### src/rtl/rgb_sequencer.sv
// rgb_sequencer: programmable keyframe table, linear per-channel fades and hold times, three 8-bit PWM outputs.
// Latency: a new duty is compared on the next cycle and r/g/b are registered, so pwm_cnt to output is 1 cycle.
// Backpressure: none; table writes are accepted in any state, and run=0 stops playback on the next edge.
module rgb_sequencer #(
  parameter int CLK_DIV = 48000,
  parameter int N_KEYS  = 8,
  localparam int AW = $clog2(N_KEYS),
  localparam int PW = $clog2(CLK_DIV)
) (
  input  logic          clk,
  input  logic          rst,
  input  logic          wr_en,
  input  logic [AW-1:0] wr_addr,
  input  logic [31:0]   wr_data,
  input  logic [AW-1:0] last_key,
  input  logic          run,
  output logic          busy,
  output logic [AW-1:0] key_idx,
  output logic [7:0]    duty_r,
  output logic [7:0]    duty_g,
  output logic [7:0]    duty_b,
  output logic          r,
  output logic          g,
  output logic          b
);

  typedef enum logic [1:0] {
    S_IDLE = 2'd0,
    S_LOAD = 2'd1,
    S_FADE = 2'd2,
    S_HOLD = 2'd3
  } state_e;

  state_e        state_q, state_d;
  logic [AW-1:0] key_idx_q, key_idx_d;
  logic [7:0]    tgt_r_q, tgt_r_d, tgt_g_q, tgt_g_d, tgt_b_q, tgt_b_d;
  logic [7:0]    hold_cnt_q, hold_cnt_d;
  logic [7:0]    duty_r_q, duty_r_d, duty_g_q, duty_g_d, duty_b_q, duty_b_d;
  logic [PW-1:0] presc_q, presc_d;
  logic [7:0]    pwm_cnt_q;
  logic          r_q, g_q, b_q;
  logic [31:0]   table_q [N_KEYS];

  logic tick;
  logic all_eq;

  // Move one step toward the target; never overshoots, so no wrap is possible.
  function automatic logic [7:0] step_toward(input logic [7:0] cur, input logic [7:0] tgt);
    if (cur < tgt)      return cur + 8'd1;
    else if (cur > tgt) return cur - 8'd1;
    else                return cur;
  endfunction

  assign tick   = ((state_q == S_FADE) || (state_q == S_HOLD)) && (presc_q == PW'(CLK_DIV - 1));
  assign all_eq = (duty_r_q == tgt_r_q) && (duty_g_q == tgt_g_q) && (duty_b_q == tgt_b_q);

  // Keyframe table: single-cycle writes; LOAD sees the pre-write value on a same-cycle collision.
  always_ff @(posedge clk) begin
    if (rst) begin
      for (int i = 0; i < N_KEYS; i++) table_q[i] <= '0;
    end else if (wr_en) begin
      table_q[wr_addr] <= wr_data;
    end
  end

  // Next-state, fade stepping, hold countdown and prescaler; run=0 overrides everything outside IDLE.
  always_comb begin
    state_d    = state_q;
    key_idx_d  = key_idx_q;
    tgt_r_d    = tgt_r_q;
    tgt_g_d    = tgt_g_q;
    tgt_b_d    = tgt_b_q;
    hold_cnt_d = hold_cnt_q;
    duty_r_d   = duty_r_q;
    duty_g_d   = duty_g_q;
    duty_b_d   = duty_b_q;
    presc_d    = '0;
    if ((state_q != S_IDLE) && !run) begin
      state_d   = S_IDLE;
      key_idx_d = '0;
    end else begin
      case (state_q)
        S_IDLE: begin
          key_idx_d = '0;
          if (run) state_d = S_LOAD;
        end
        S_LOAD: begin
          {hold_cnt_d, tgt_b_d, tgt_g_d, tgt_r_d} = table_q[key_idx_q];
          state_d = S_FADE;
        end
        S_FADE: begin
          presc_d = tick ? '0 : presc_q + PW'(1);
          if (all_eq) begin
            state_d = S_HOLD;
          end else if (tick) begin
            duty_r_d = step_toward(duty_r_q, tgt_r_q);
            duty_g_d = step_toward(duty_g_q, tgt_g_q);
            duty_b_d = step_toward(duty_b_q, tgt_b_q);
          end
        end
        S_HOLD: begin
          presc_d = tick ? '0 : presc_q + PW'(1);
          if (tick) begin
            if (hold_cnt_q == 8'd0) begin
              key_idx_d = (key_idx_q >= last_key) ? '0 : key_idx_q + AW'(1);
              state_d   = S_LOAD;
            end else begin
              hold_cnt_d = hold_cnt_q - 8'd1;
            end
          end
        end
        default: state_d = S_IDLE;
      endcase
    end
  end

  // Sequencer state registers.
  always_ff @(posedge clk) begin
    if (rst) begin
      state_q    <= S_IDLE;
      key_idx_q  <= '0;
      tgt_r_q    <= '0;
      tgt_g_q    <= '0;
      tgt_b_q    <= '0;
      hold_cnt_q <= '0;
      duty_r_q   <= '0;
      duty_g_q   <= '0;
      duty_b_q   <= '0;
      presc_q    <= '0;
    end else begin
      state_q    <= state_d;
      key_idx_q  <= key_idx_d;
      tgt_r_q    <= tgt_r_d;
      tgt_g_q    <= tgt_g_d;
      tgt_b_q    <= tgt_b_d;
      hold_cnt_q <= hold_cnt_d;
      duty_r_q   <= duty_r_d;
      duty_g_q   <= duty_g_d;
      duty_b_q   <= duty_b_d;
      presc_q    <= presc_d;
    end
  end

  // Free-running PWM counter and registered compare outputs, independent of the sequencer.
  always_ff @(posedge clk) begin
    if (rst) begin
      pwm_cnt_q <= '0;
      r_q       <= 1'b0;
      g_q       <= 1'b0;
      b_q       <= 1'b0;
    end else begin
      pwm_cnt_q <= pwm_cnt_q + 8'd1;
      r_q       <= (pwm_cnt_q < duty_r_q);
      g_q       <= (pwm_cnt_q < duty_g_q);
      b_q       <= (pwm_cnt_q < duty_b_q);
    end
  end

  assign busy    = (state_q != S_IDLE);
  assign key_idx = key_idx_q;
  assign duty_r  = duty_r_q;
  assign duty_g  = duty_g_q;
  assign duty_b  = duty_b_q;
  assign r       = r_q;
  assign g       = g_q;
  assign b       = b_q;

endmodule
### config.mk
export PLATFORM = asap7
export DESIGN_NAME = rgb_sequencer
export DESIGN_NICKNAME = d
export VERILOG_FILES = /design/src/rtl/rgb_sequencer.sv
export SDC_FILE = /design/constraint.sdc
export NUM_CORES = 1
export LEC_CHECK = 0
export BUFFER_PORTS_ARGS = -buffer_cell BUFx3_ASAP7_75t_R
export CELL_PAD_IN_SITES_DETAIL_PLACEMENT = 0
export CELL_PAD_IN_SITES_GLOBAL_PLACEMENT = 1
export CORE_ASPECT_RATIO = 0.5
export CORE_MARGIN = 1.2
export CORE_UTILIZATION = 50
export CORNER = WC
export DETAILED_ROUTE_END_ITERATION = 10
export HOLD_SLACK_MARGIN = 3.0
export MAX_ROUTING_LAYER = M5
export PLACE_DENSITY_LB_ADDON = 0.25
export SLEW_MARGIN = 20
export SYNTH_ARGS = -nofsm -noshare
export SYNTH_HDL_FRONTEND = slang
export SYNTH_SLANG_ARGS = --single-unit
### constraint.sdc
# times in ps, capacitances in fF
create_clock -name clk -period 700 [get_ports clk]
set_input_delay 70 -clock clk [delete_from_list [all_inputs] [get_ports clk]]
set_output_delay 70 -clock clk [all_outputs]
set_load 10 [all_outputs]
======== Word level (Yosys, flattened, before mapping) ========
Memories as Yosys holds them, arrays and structs flattened. A register that Yosys moved wholly into a read port is not among the register bits.
Index checks and enable logic that the tools add are counted.
word-level totals
  bits in registers ....................... 88
  latch bits .............................. 0
  memory bits (writable) .................. 256
  bits in read-only memories .............. 0
  input bits .............................. 42
  logic and storage cells ................. 103
  memories ................................ 1
memory list
  memory   words  bits a word  read ports  clocked after memory_dff  wr ports  line  source
  table_q  8      32           1           1                         8         42    logic [31:0] table_q [N_KEYS];
cells by class
  $add $sub $neg .......................... 10
  multipliers ............................. 0
  div/mod/pow operators ................... 0
  magnitude comparators ................... 10
  equality and inequality tests ........... 12
  shift operators ......................... 0
  muxes and demuxes ....................... 28
  bitwise gates (word level) .............. 3
  reduce and logical (&&, ||, !) cells .... 25
operator list
  cell                     number
  $mux W8                  8
  $lt A8 B8 Y1             6
  $add A8 B1 Y8 const B    4
  $mux W32                 1
  $reduce_or A32 Y1        1
  $sub A8 B1 Y8 const B    4
  $eq A8 B8 Y1             3
  $gt A8 B8 Y1             3
  $mux W3                  6
  $add A16 B1 Y16 const B  1
  $eq A16 B16 Y1 const B   1
  $pmux W8 S2              1
  $reduce_and A5 Y1        3
  $reduce_bool A2 Y1       6
  $logic_not A8 Y1         1
  $mux W2                  4
  $ne A2 B2 Y1 const B     4
  $pmux W2 S4              1
  $reduce_and A4 Y1        2
  $mux W1                  6
  $pmux W3 S2              1
  $eq A2 B2 Y1 const B     2
  $logic_and A1 B1 Y1      4
  $reduce_or A2 Y1         2
  11 further kinds         13

======== Depth between registers and ports, before layout ========
Gate-level depths: netlist (run 1).
  word-level depth ........................ 7
  mapped depth ............................ 14
  gate-level depth less buffers ........... 13

======== Worst setup path after synthesis (run 1) ========
Ideal clock, no wire load.
  path type ............................... register to register
  from .................................... reg duty_b_q[1] (netlist: duty_b[1])
  to ...................................... reg duty_b_q[6] (netlist: duty_b[6])
  arrival ................................. 726.7 ps
  data required time ...................... 671.8 ps
  path slack .............................. -54.9 ps
  stages on the path, launching flop included .. 15
  buffers on the path ..................... 1
  clock period less this slack ............ 754.9 ps
  cells stage by stage .................... DFFHQNx1 -> BUFx2 -> INVx1 -> OA211x2 -> AOI221x1 -> OR2x2 -> NAND2x1 -> INVx1 -> FAx1 -> INVx1 -> OR5x1 -> OR3x1 -> AO21x1 -> XNOR2x1 -> AND2x2
between the ends
  word-level cells in the longest chain between the ends .. 4
  elaborated cells between the ends (all ways) .. 11
RTL lines
  element                                                               line  source
  from (decl)                                                           38    logic [7:0] duty_r_q, duty_r_d, duty_g_q, duty_g_d, duty_b_q, duty_b_d;
  from (signal assigned)                                                139   duty_b_q <= duty_b_d;
  parallel branches: the longest is 4 deep, another holds $lt A8 B8 Y1  --
Parallel ways; which one is timed is not known. The select of a mux whose other input is x is not followed.
A chain may end at the register's enable or synchronous reset.

======== Worst setup path in the final report (run 1) ========
  from .................................... reg duty_b_q[5] (netlist: duty_b[5])
  to ...................................... reg duty_b_q[6] (netlist: duty_b[6])
Same word-level chain as after synthesis.

==> results of run 1 <==
==> stage by stage <==
stage,total power [mW],hold slack [ps]
final,0.938,10.8
after global routing,0.959,3.90
after CTS,0.940,5.11
after detailed placement,0.601,95.7
after global placement,0.601,96.3
after floorplan,0.584,72.9
==> cell families (layout without fill, tap and decap cells) <==
group	count (synthesis)	count (layout)	synth area share
XOR/XNOR	42	42	0.0263
AND/OR/NAND/NOR	431	431	0.149
flip-flops	347	347	0.390
adder cells (fa/ha/maj)	16	16	0.00893
AO/OA/AOI/OAI	832	832	0.345
buffers and inverters	359	392	0.0809
==> how the worst max path moves through the flow <==
| stage | startpoint | end | cells past startpoint |
|---|---|---|---|
| floorplan | duty_b[1]$_SDFFE_PP0P_ | duty_b[6]$_SDFFE_PP0P_ | 14 |
| global placement | duty_b[5]$_SDFFE_PP0P_ | duty_b[6]$_SDFFE_PP0P_ | 13 |
| detailed placement | duty_b[5]$_SDFFE_PP0P_ | duty_b[6]$_SDFFE_PP0P_ | 13 |
| CTS | duty_b[5]$_SDFFE_PP0P_ | duty_b[6]$_SDFFE_PP0P_ | 13 |
| global route | duty_b[5]$_SDFFE_PP0P_ | duty_b[6]$_SDFFE_PP0P_ | 13 |
| finish | duty_b[5]$_SDFFE_PP0P_ | duty_b[6]$_SDFFE_PP0P_ | 13 |
==> cell type report <==
type,count,area share
Sequential cell,347,0.367
Clock buffer,30,0.0289
Inverter,186,0.0305
Timing Repair Buffer,173,0.0605
Clock inverter,3,0.000897
Multi-Input combinational cell,1321,0.497
Tap cell,148,0.0156
==> repair_timing <==
item,in CTS,in global routing
endpoints found under the setup margin,0,0
hold endpoints to repair,257,0
hold buffers,34,0
==> cells in the final DEF (no fill, tap or decap), types with 7 or more instances in the layout <==
cell      instances
DFFHQNx1        344
OAI21x1         266
OA21x2          265
AO21x1          175
INVx1           170
AND2x2          112
OR3x1           107
OA211x2          85
BUFx3            79
NAND2x1          71
BUFx2            67
AND3x1           48
NOR2x1           35
XNOR2x2          29
BUFx16f          19
AND4x1           15
OR2x2            14
INVx2            13
MAJx2            13
AO22x1           11
BUFx5            11
OR5x1            10
XOR2x2            7
AND5x1            7
AOI21x1           7
==> worst max-delay path, delay by kind of cell, from the launching register on <==
kind | cells | cell delay, ps
adders and majority gates | 1 | 49
buffers and inverters | 3 | 103
xor gates and xnor gates | 1 | 19
and+or+nand+nor | 4 | 181
AOI/OAI and AO/OA | 4 | 173
DFF | 1 | 114
==> state kept, by name, summed over array words and instances (netlist names), 8 cells and up, named ones only <==
signal / cells
duty_g: 8
duty_b: 8
duty_r: 8
presc_q: 16
pwm_cnt_q: 8
table_q: 256
tgt_b_q: 8
hold_cnt_q: 8
tgt_g_q: 8
tgt_r_q: 8
==> metal layers <==
layer	routed length, um	up-vias	global-route usage
M1	-	6994	-
M5	112	0	0.0135
M2	2520	9870	0.267
M3	2450	633	0.188
M4	327	94	0.0154
M7	0	-	-
M6	0	0	-
==> power breakdown <==
part,switching [mW],internal [mW]
clock network,0.161,0.189
registers,0.0102,0.481
logic,0.0466,0.0458
total,0.217,0.716
==> reports/results.ini, run 1 <==
[cells_and_area]
diodes=0
area_growth_pct=6.48
design_area_um2=276
nFillCells=2725
fin_cells=2208
fin_nets=2093
drive_gt1_frac=0.371
seq_area_um2=101
multi_input_area_um2=137
utilization=0.540

[detailed_routing]
drt_iter0_drc=357
ant_nets=0
vias_per_cell=7.97
dr.pass1.iters=4
drc=0
wirelength_mm=5.41
vias=17591
wl_per_cell_um=2.45

[die]
coreArea_um2=512
fp.dieArea_um2=641
ios=73
fp.dieW_um=34.6
start_util=0.507
num_rows=59
fp.dieH_um=18.5

[critical_path]
crit_slowest_cell=DFFHQNx1
crit_chain=INVx2 -> AOI22x1 -> AO221x1 -> AO22x1 -> NAND2x1 -> INVx1 -> FAx1 -> INVx1 -> OR5x1 -> OR3x1 -> AO21x1 -> XNOR2x1 -> AND2x2
rr_worst_depth=13
rr_endpoint=duty_b[6]$_SDFFE_PP0P_
path_common_cell=INVx1
cp.required_ps=806
worst-path-max-fanout=7
cp_slowest_stage_delay_ps=114
r2r_setup_slack_ps=39
r2r-start=duty_b[5]$_SDFFE_PP0P_
startpoint_type=flip-flop
worstPathArrival_ps=767
crit_type=reg2reg
end_kind=flip-flop

[place]
dp_hpwl_mm=3.47
place_ws_ps=44.1
place_inst=2133
portBuffers=72
place_area_um2=264
gp_congestion=0.640

[clock_tree]
tritoncts=done
cts_setup_buffers=0
root_buffer=BUFx8
cts_sinks=347
post_cts_resized=0
cts_made_buffers=19
path_clk_slew_ps=26
cts.htree.levels=1
clock_latency_ps=126
clockBufferDepth=3

[synthesis]
avgSynthCellArea_um2=0.128
synth.top_cell.area_share=0.390
ys_async_sr_fraction=0
synth_nets=2072
synth_area_leaders=DFFHQNx1 39%, OAI21x1 12%, OA21x2 10%
yosysTopAreaCell=DFFHQNx1
synthDistinctLibCells=39
synthFlopType=DFFHQNx1
synth.most_common_cell=DFFHQNx1
ys_seq_elements=347
synth.cell_area_um2=259
synth_cells=2027
yosysWarnings=1
synth_commonest_cells=347 x DFFHQNx1, 266 x OAI21x1, 265 x OA21x2
seq_area_frac_synth=0.390

[min_path]
min_from=wr_data[7]
worstHoldPathCells=3
holdPathEnd=table_q[7][7]$_SDFFCE_PN0P_
hold_path.class=in2reg

[pwr]
p_per_area_mw_per_mm2=3390
p_leak_nw=4330
peakVddDrop_mv=2.09

[timing]
maxClockFrequency_ghz=1.51
period_minus_slack_ps=661
final-setup-viol-count=0
tns_ps=0
hold_viol_final=0
drv_slew=0
fin_crit_sh=0.945
worst_slack_ps=38.8
tightest_slew_ps=235
rsz0062_at_grt=false
finalClockSkew_ps=10.2
maxSlewHeadroom=0.265

[global_route]
grt_pass1_wl_mm=8.25
grt_pass1_vias=15305
track_usage=0.129
grt-ovfl-total=0
grt_max_degree=77

[outcome]
status=finished, final reports clean

[job]
cap_viol_max_count=0

Note: power is estimated with default switching activity, not from simulation.
==> run 2: changes to the inputs <==
--- a/config.mk
+++ b/config.mk
@@ -6,11 +6,11 @@
 export NUM_CORES = 1
 export LEC_CHECK = 0
 export BUFFER_PORTS_ARGS = -buffer_cell BUFx3_ASAP7_75t_R
-export CELL_PAD_IN_SITES_DETAIL_PLACEMENT = 0
-export CELL_PAD_IN_SITES_GLOBAL_PLACEMENT = 1
+export CELL_PAD_IN_SITES_DETAIL_PLACEMENT = 1
+export CELL_PAD_IN_SITES_GLOBAL_PLACEMENT = 2
 export CORE_ASPECT_RATIO = 0.5
 export CORE_MARGIN = 1.2
-export CORE_UTILIZATION = 50
+export CORE_UTILIZATION = 42
 export CORNER = WC
 export DETAILED_ROUTE_END_ITERATION = 10
 export HOLD_SLACK_MARGIN = 3.0
==> reports/results.ini, run 2 (synthesis results as in run 1) <==
[clock_tree]
clockBufferDepth=3
root_buffer=BUFx8
tritoncts=done
cts_setup_buffers=0
clock_latency_ps=131
cts.htree.levels=1
cts_made_buffers=19
path_clk_slew_ps=26
cts_sinks=347

[cells_and_area]
largest_reg_flops=256
design_area_um2=278
mostFrequentLayoutCells=344 x DFFHQNx1, 266 x OAI21x1, 265 x OA21x2, 175 x AO21x1, 170 x INVx1
area_growth_pct=7.03
fin_nets=2120
drive_gt1_frac=0.379
largest_register=table_q
nFillCells=3868
diodes=0
layout_commonest_cell=DFFHQNx1
top_regs=table_q x256, presc_q x16
fin_cells=2249

[critical_path]
worst-path-max-fanout=4
cp.required_ps=808
worstPathArrival_ps=765
end_kind=flip-flop
crit_type=reg2reg
startpoint_type=flip-flop
r2r_setup_slack_ps=43

[die]
fp.dieW_um=37.6
start_util=0.428
coreArea_um2=607
fp.dieH_um=20.0
ios=73
num_rows=64
fp.dieArea_um2=750

[pwr]
peakVddDrop_mv=2.06
clkPwrFrac=0.375
swShare=0.234
intPower_uw=720
p_seq_frac=0.521
net-switching-power_uw=221
p_per_area_mw_per_mm2=3410
p_leak_nw=4320
combPwrFrac=0.104

[timing]
worst_slack_ps=42.7
maxSlewHeadroom=0.258
final-setup-viol-count=0
finalClockSkew_ps=12.9
drv_slew=0
tns_ps=0
hold_ws_ps=11.7
rsz0062_at_grt=false
hold_viol_final=0
maxClockFrequency_ghz=1.52
fin_crit_sh=0.939
period_minus_slack_ps=657
tightest_slew_ps=238

[global_route]
grt_pass1_wl_mm=8.97
grt_pass1_vias=16207
grt_max_degree=76
track_usage=0.120
grt-ovfl-total=0

[job]
cap_viol_max_count=0

[place]
place_area_um2=263
dp_hpwl_mm=3.71
portBuffers=72
gp_congestion=0.602
place_ws_ps=46.5
place_inst=2145

[detailed_routing]
vias=17771
wirelength_mm=5.88
vias_per_cell=7.90
drt_iter0_drc=292
ant_nets=0
dr.pass1.iters=4
wl_per_cell_um=2.61
drc=0

[min_path]
hold_path.class=in2reg

[outcome]
status=finished, final reports clean

==> run 2: changes by cell type in the layout (fill, tap and decap cells not counted) <==
cell     delta
BUFx12f     -3
INVx8       +1
BUFx2      +35
BUFx4f      -1
BUFx3       -3
INVx3       -1
BUFx24      -1
BUFx10      +1
BUFx16f     -1
BUFx6f      +1
==> run 2: worst max-delay path, cell delays in order, from the launching register on <==
cell	delay (ps)
DFFHQNx1	104
XNOR2x2	54
OA211x2	42
AOI221x1	33
OR2x2	52
NAND2x1	25
INVx1	21
FAx1	47
INVx1	41
OR5x1	77
OR3x1	46
AO21x1	38
XNOR2x1	20
AND2x2	34
==> run 2: final cells by class <==
class,count,area (um2),area share
Clock buffer,31,8.09,0.0291
Clock inverter,3,0.321,0.00116
Timing Repair Buffer,200,17.6,0.0634
Tap cell,161,4.69,0.0169
Multi-Input combinational cell,1321,137,0.494
Inverter,186,8.43,0.0303
Sequential cell,347,101,0.365
==> run 2: timing repair <==
item	4_1_cts	5_1_grt
gates resized for setup	0	0
hold endpoints to repair	257	11
setup endpoints to repair	0	0
hold buffers	57	7
==> run 2: routing by layer <==
metal | vias to the layer above | global-route usage | wire length, um
M7 | - | - | 0
M5 | 0 | 0.0122 | 115
M3 | 483 | 0.173 | 2620
M6 | 0 | - | 0
M2 | 10152 | 0.250 | 2860
M4 | 89 | 0.0153 | 287
M1 | 7047 | - | -
==> run 2: metrics by stage <==
step / total power [mW] / utilization
2_1_floorplan: 0.584 / -
3_3_place_gp: 0.602 / 0.434
3_5_place_dp: 0.602 / 0.434
4_1_cts: 0.952 / 0.455
5_1_grt: 0.970 / 0.458
6_report: 0.946 / 0.458
==> run 2: path summary, 6_finish.rpt <==
check	startpoint	endpoint	cells after the start
worst max register to register	duty_b[2]$_SDFFE_PP0P_	duty_b[6]$_SDFFE_PP0P_	13
worst min-delay path	wr_data[24]	table_q[6][24]$_SDFFCE_PN0P_	3
worst max-delay path	duty_b[2]$_SDFFE_PP0P_	duty_b[6]$_SDFFE_PP0P_	13
worst min register to register	presc_q[4]$_SDFF_PP0_	presc_q[4]$_SDFF_PP0_	2
==> run 2: power groups by stage <==
| stage | clock network (mW) | logic (mW) | registers, mW |
|---|---|---|---|
| floorplan | 0 | 0.0772 | 0.507 |
| global placement | 0 | 0.0930 | 0.509 |
| detailed placement | 0 | 0.0935 | 0.509 |
| CTS | 0.360 | 0.0981 | 0.493 |
| global route | 0.374 | 0.104 | 0.493 |
| finish | 0.355 | 0.0981 | 0.493 |
==> run 3: changes to the inputs <==
--- a/config.mk
+++ b/config.mk
@@ -16,6 +16,7 @@
 export HOLD_SLACK_MARGIN = 3.0
 export MAX_ROUTING_LAYER = M5
 export PLACE_DENSITY_LB_ADDON = 0.25
+export REMOVE_ABC_BUFFERS = 1
 export SLEW_MARGIN = 20
 export SYNTH_ARGS = -nofsm -noshare
 export SYNTH_HDL_FRONTEND = slang
==> reports/results.ini, run 3 (synthesis results as in run 1) <==
[place]
place_inst=2150
gp_congestion=0.616
portBuffers=72
dp_hpwl_mm=3.70

[detailed_routing]
ant_nets=0
wirelength_mm=5.78
vias_per_cell=7.97
drt-m2-wl_mm=2.81
m4_wirelength_um=251
drt_iter0_drc=325
drc=0
m3_length_mm=2.60
dr.pass1.iters=4
wl_per_cell_um=2.58
vias=17866

[timing]
drv_slew=0
fin_crit_sh=0.948
period_minus_slack_ps=663
maxClockFrequency_ghz=1.51
tns_ps=0
tightest_slew_ps=243
finalClockSkew_ps=13.5
maxSlewHeadroom=0.240
final-setup-viol-count=0
rsz0062_at_grt=false
hold_viol_final=0

[cells_and_area]
drive_gt1_frac=0.372
fin_nets=2113
largest_reg_flops=256
largest_register=table_q
layout_commonest_cell=DFFHQNx1
top_regs=table_q x256, presc_q x16
fin_cells=2242
diodes=0
utilization=0.456
mostFrequentLayoutCells=344 x DFFHQNx1, 266 x OAI21x1, 265 x OA21x2, 181 x INVx1, 175 x AO21x1
area_growth_pct=6.66

[critical_path]
r2r_setup_slack_ps=37
worstPathArrival_ps=773
startpoint_type=flip-flop
rr_worst_depth=13
rr_endpoint=duty_b[6]$_SDFFE_PP0P_
worst-path-max-fanout=7
cp.required_ps=809
r2r-start=duty_b[3]$_SDFFE_PP0P_
end_kind=flip-flop
crit_type=reg2reg

[clock_tree]
clock_latency_ps=133
clockBufferDepth=3
cts.htree.levels=1
cts_sinks=347
cts_made_buffers=19
tritoncts=done
root_buffer=BUFx8
path_clk_slew_ps=28

[die]
num_rows=64
fp.dieArea_um2=750
coreArea_um2=607
ios=73
fp.dieW_um=37.6
fp.dieH_um=20.0
start_util=0.428

[global_route]
grt_pass1_vias=16632
grt-ovfl-total=0
grt_max_degree=74
track_usage=0.119
grt_pass1_wl_mm=8.99

[min_path]
worstHoldPathCells=3
holdPathEnd=table_q[7][8]$_SDFFCE_PN0P_
min_from=wr_data[8]
hold_path.class=in2reg

[pwr]
p_per_area_mw_per_mm2=3360
peakVddDrop_mv=1.53
p_leak_nw=4290

[outcome]
status=finished, final reports clean

[job]
cap_viol_max_count=0

-- run 3: power by group --
part,leakage (nW),switching [mW],internal (mW)
Combinational,3230,0.0474,0.0467
Sequential,895,0.0102,0.481
Clock,166,0.165,0.175
Total,4290,0.223,0.703
-- run 3: repair_timing --
action | in CTS | in global routing
endpoints found under the hold margin | 257 | 22
hold buffers | 48 | 6
setup buffers | 0 | 0
resized for setup | 0 | 0
-- run 3: worst max-delay path, stage by stage, from the launching register on --
cell and delay (ps):
DFFHQNx1 112, XNOR2x2 57, OA211x2 42, AOI221x1 32, OR2x2 53, NAND2x1 24, INVx1 20, FAx1 47
INVx1 42, OR5x1 77, OR3x1 46, AO21x1 37, XNOR2x1 18, AND2x2 34
-- run 3: worst max path at each step --
stage | startpoint | to | cells past startpoint
global route | duty_b[3]$_SDFFE_PP0P_ | duty_b[6]$_SDFFE_PP0P_ | 13
CTS | duty_b[3]$_SDFFE_PP0P_ | duty_b[6]$_SDFFE_PP0P_ | 13
finish | duty_b[3]$_SDFFE_PP0P_ | duty_b[6]$_SDFFE_PP0P_ | 13
floorplan | flip-flop | hold_cnt_q[7]$_SDFFE_PP0P_ | 6
global placement | duty_b[3]$_SDFFE_PP0P_ | duty_b[6]$_SDFFE_PP0P_ | 13
detailed placement | duty_b[3]$_SDFFE_PP0P_ | duty_b[6]$_SDFFE_PP0P_ | 13
-- run 3: final cells by class --
class | count | area [um2]
Timing Repair Buffer | 193 | 17.1
Multi-Input combinational cell | 1321 | 137
Tap cell | 161 | 4.69
Fill cell | 3823 | 330
Inverter | 186 | 8.27
Sequential cell | 347 | 101
Clock inverter | 6 | 0.816
Clock buffer | 28 | 7.29
-- run 3: metrics by stage --
step                worst slack [ps]  power [mW]  hold WS, ps  cell area (um2)
floorplan                      -1010       0.581         61.3              247
global placement                42.8       0.601         96.0              264
detailed placement              37.7       0.602         96.9              264
CTS                             39.7       0.935         3.11              275
global route                    18.2       0.955         3.10              277
finish                          36.6       0.930         6.31              277
-- run 3: metal layers --
| metal | part of all wire | track usage | vias to the layer above |
|---|---|---|---|
| M1 | - | - | 7032 |
| M6 | 0 | - | 0 |
| M4 | 0.043 | 0.0118 | 87 |
| M7 | 0 | - | - |
| M3 | 0.45 | 0.172 | 504 |
| M2 | 0.49 | 0.250 | 10243 |
| M5 | 0.020 | 0.0120 | 0 |
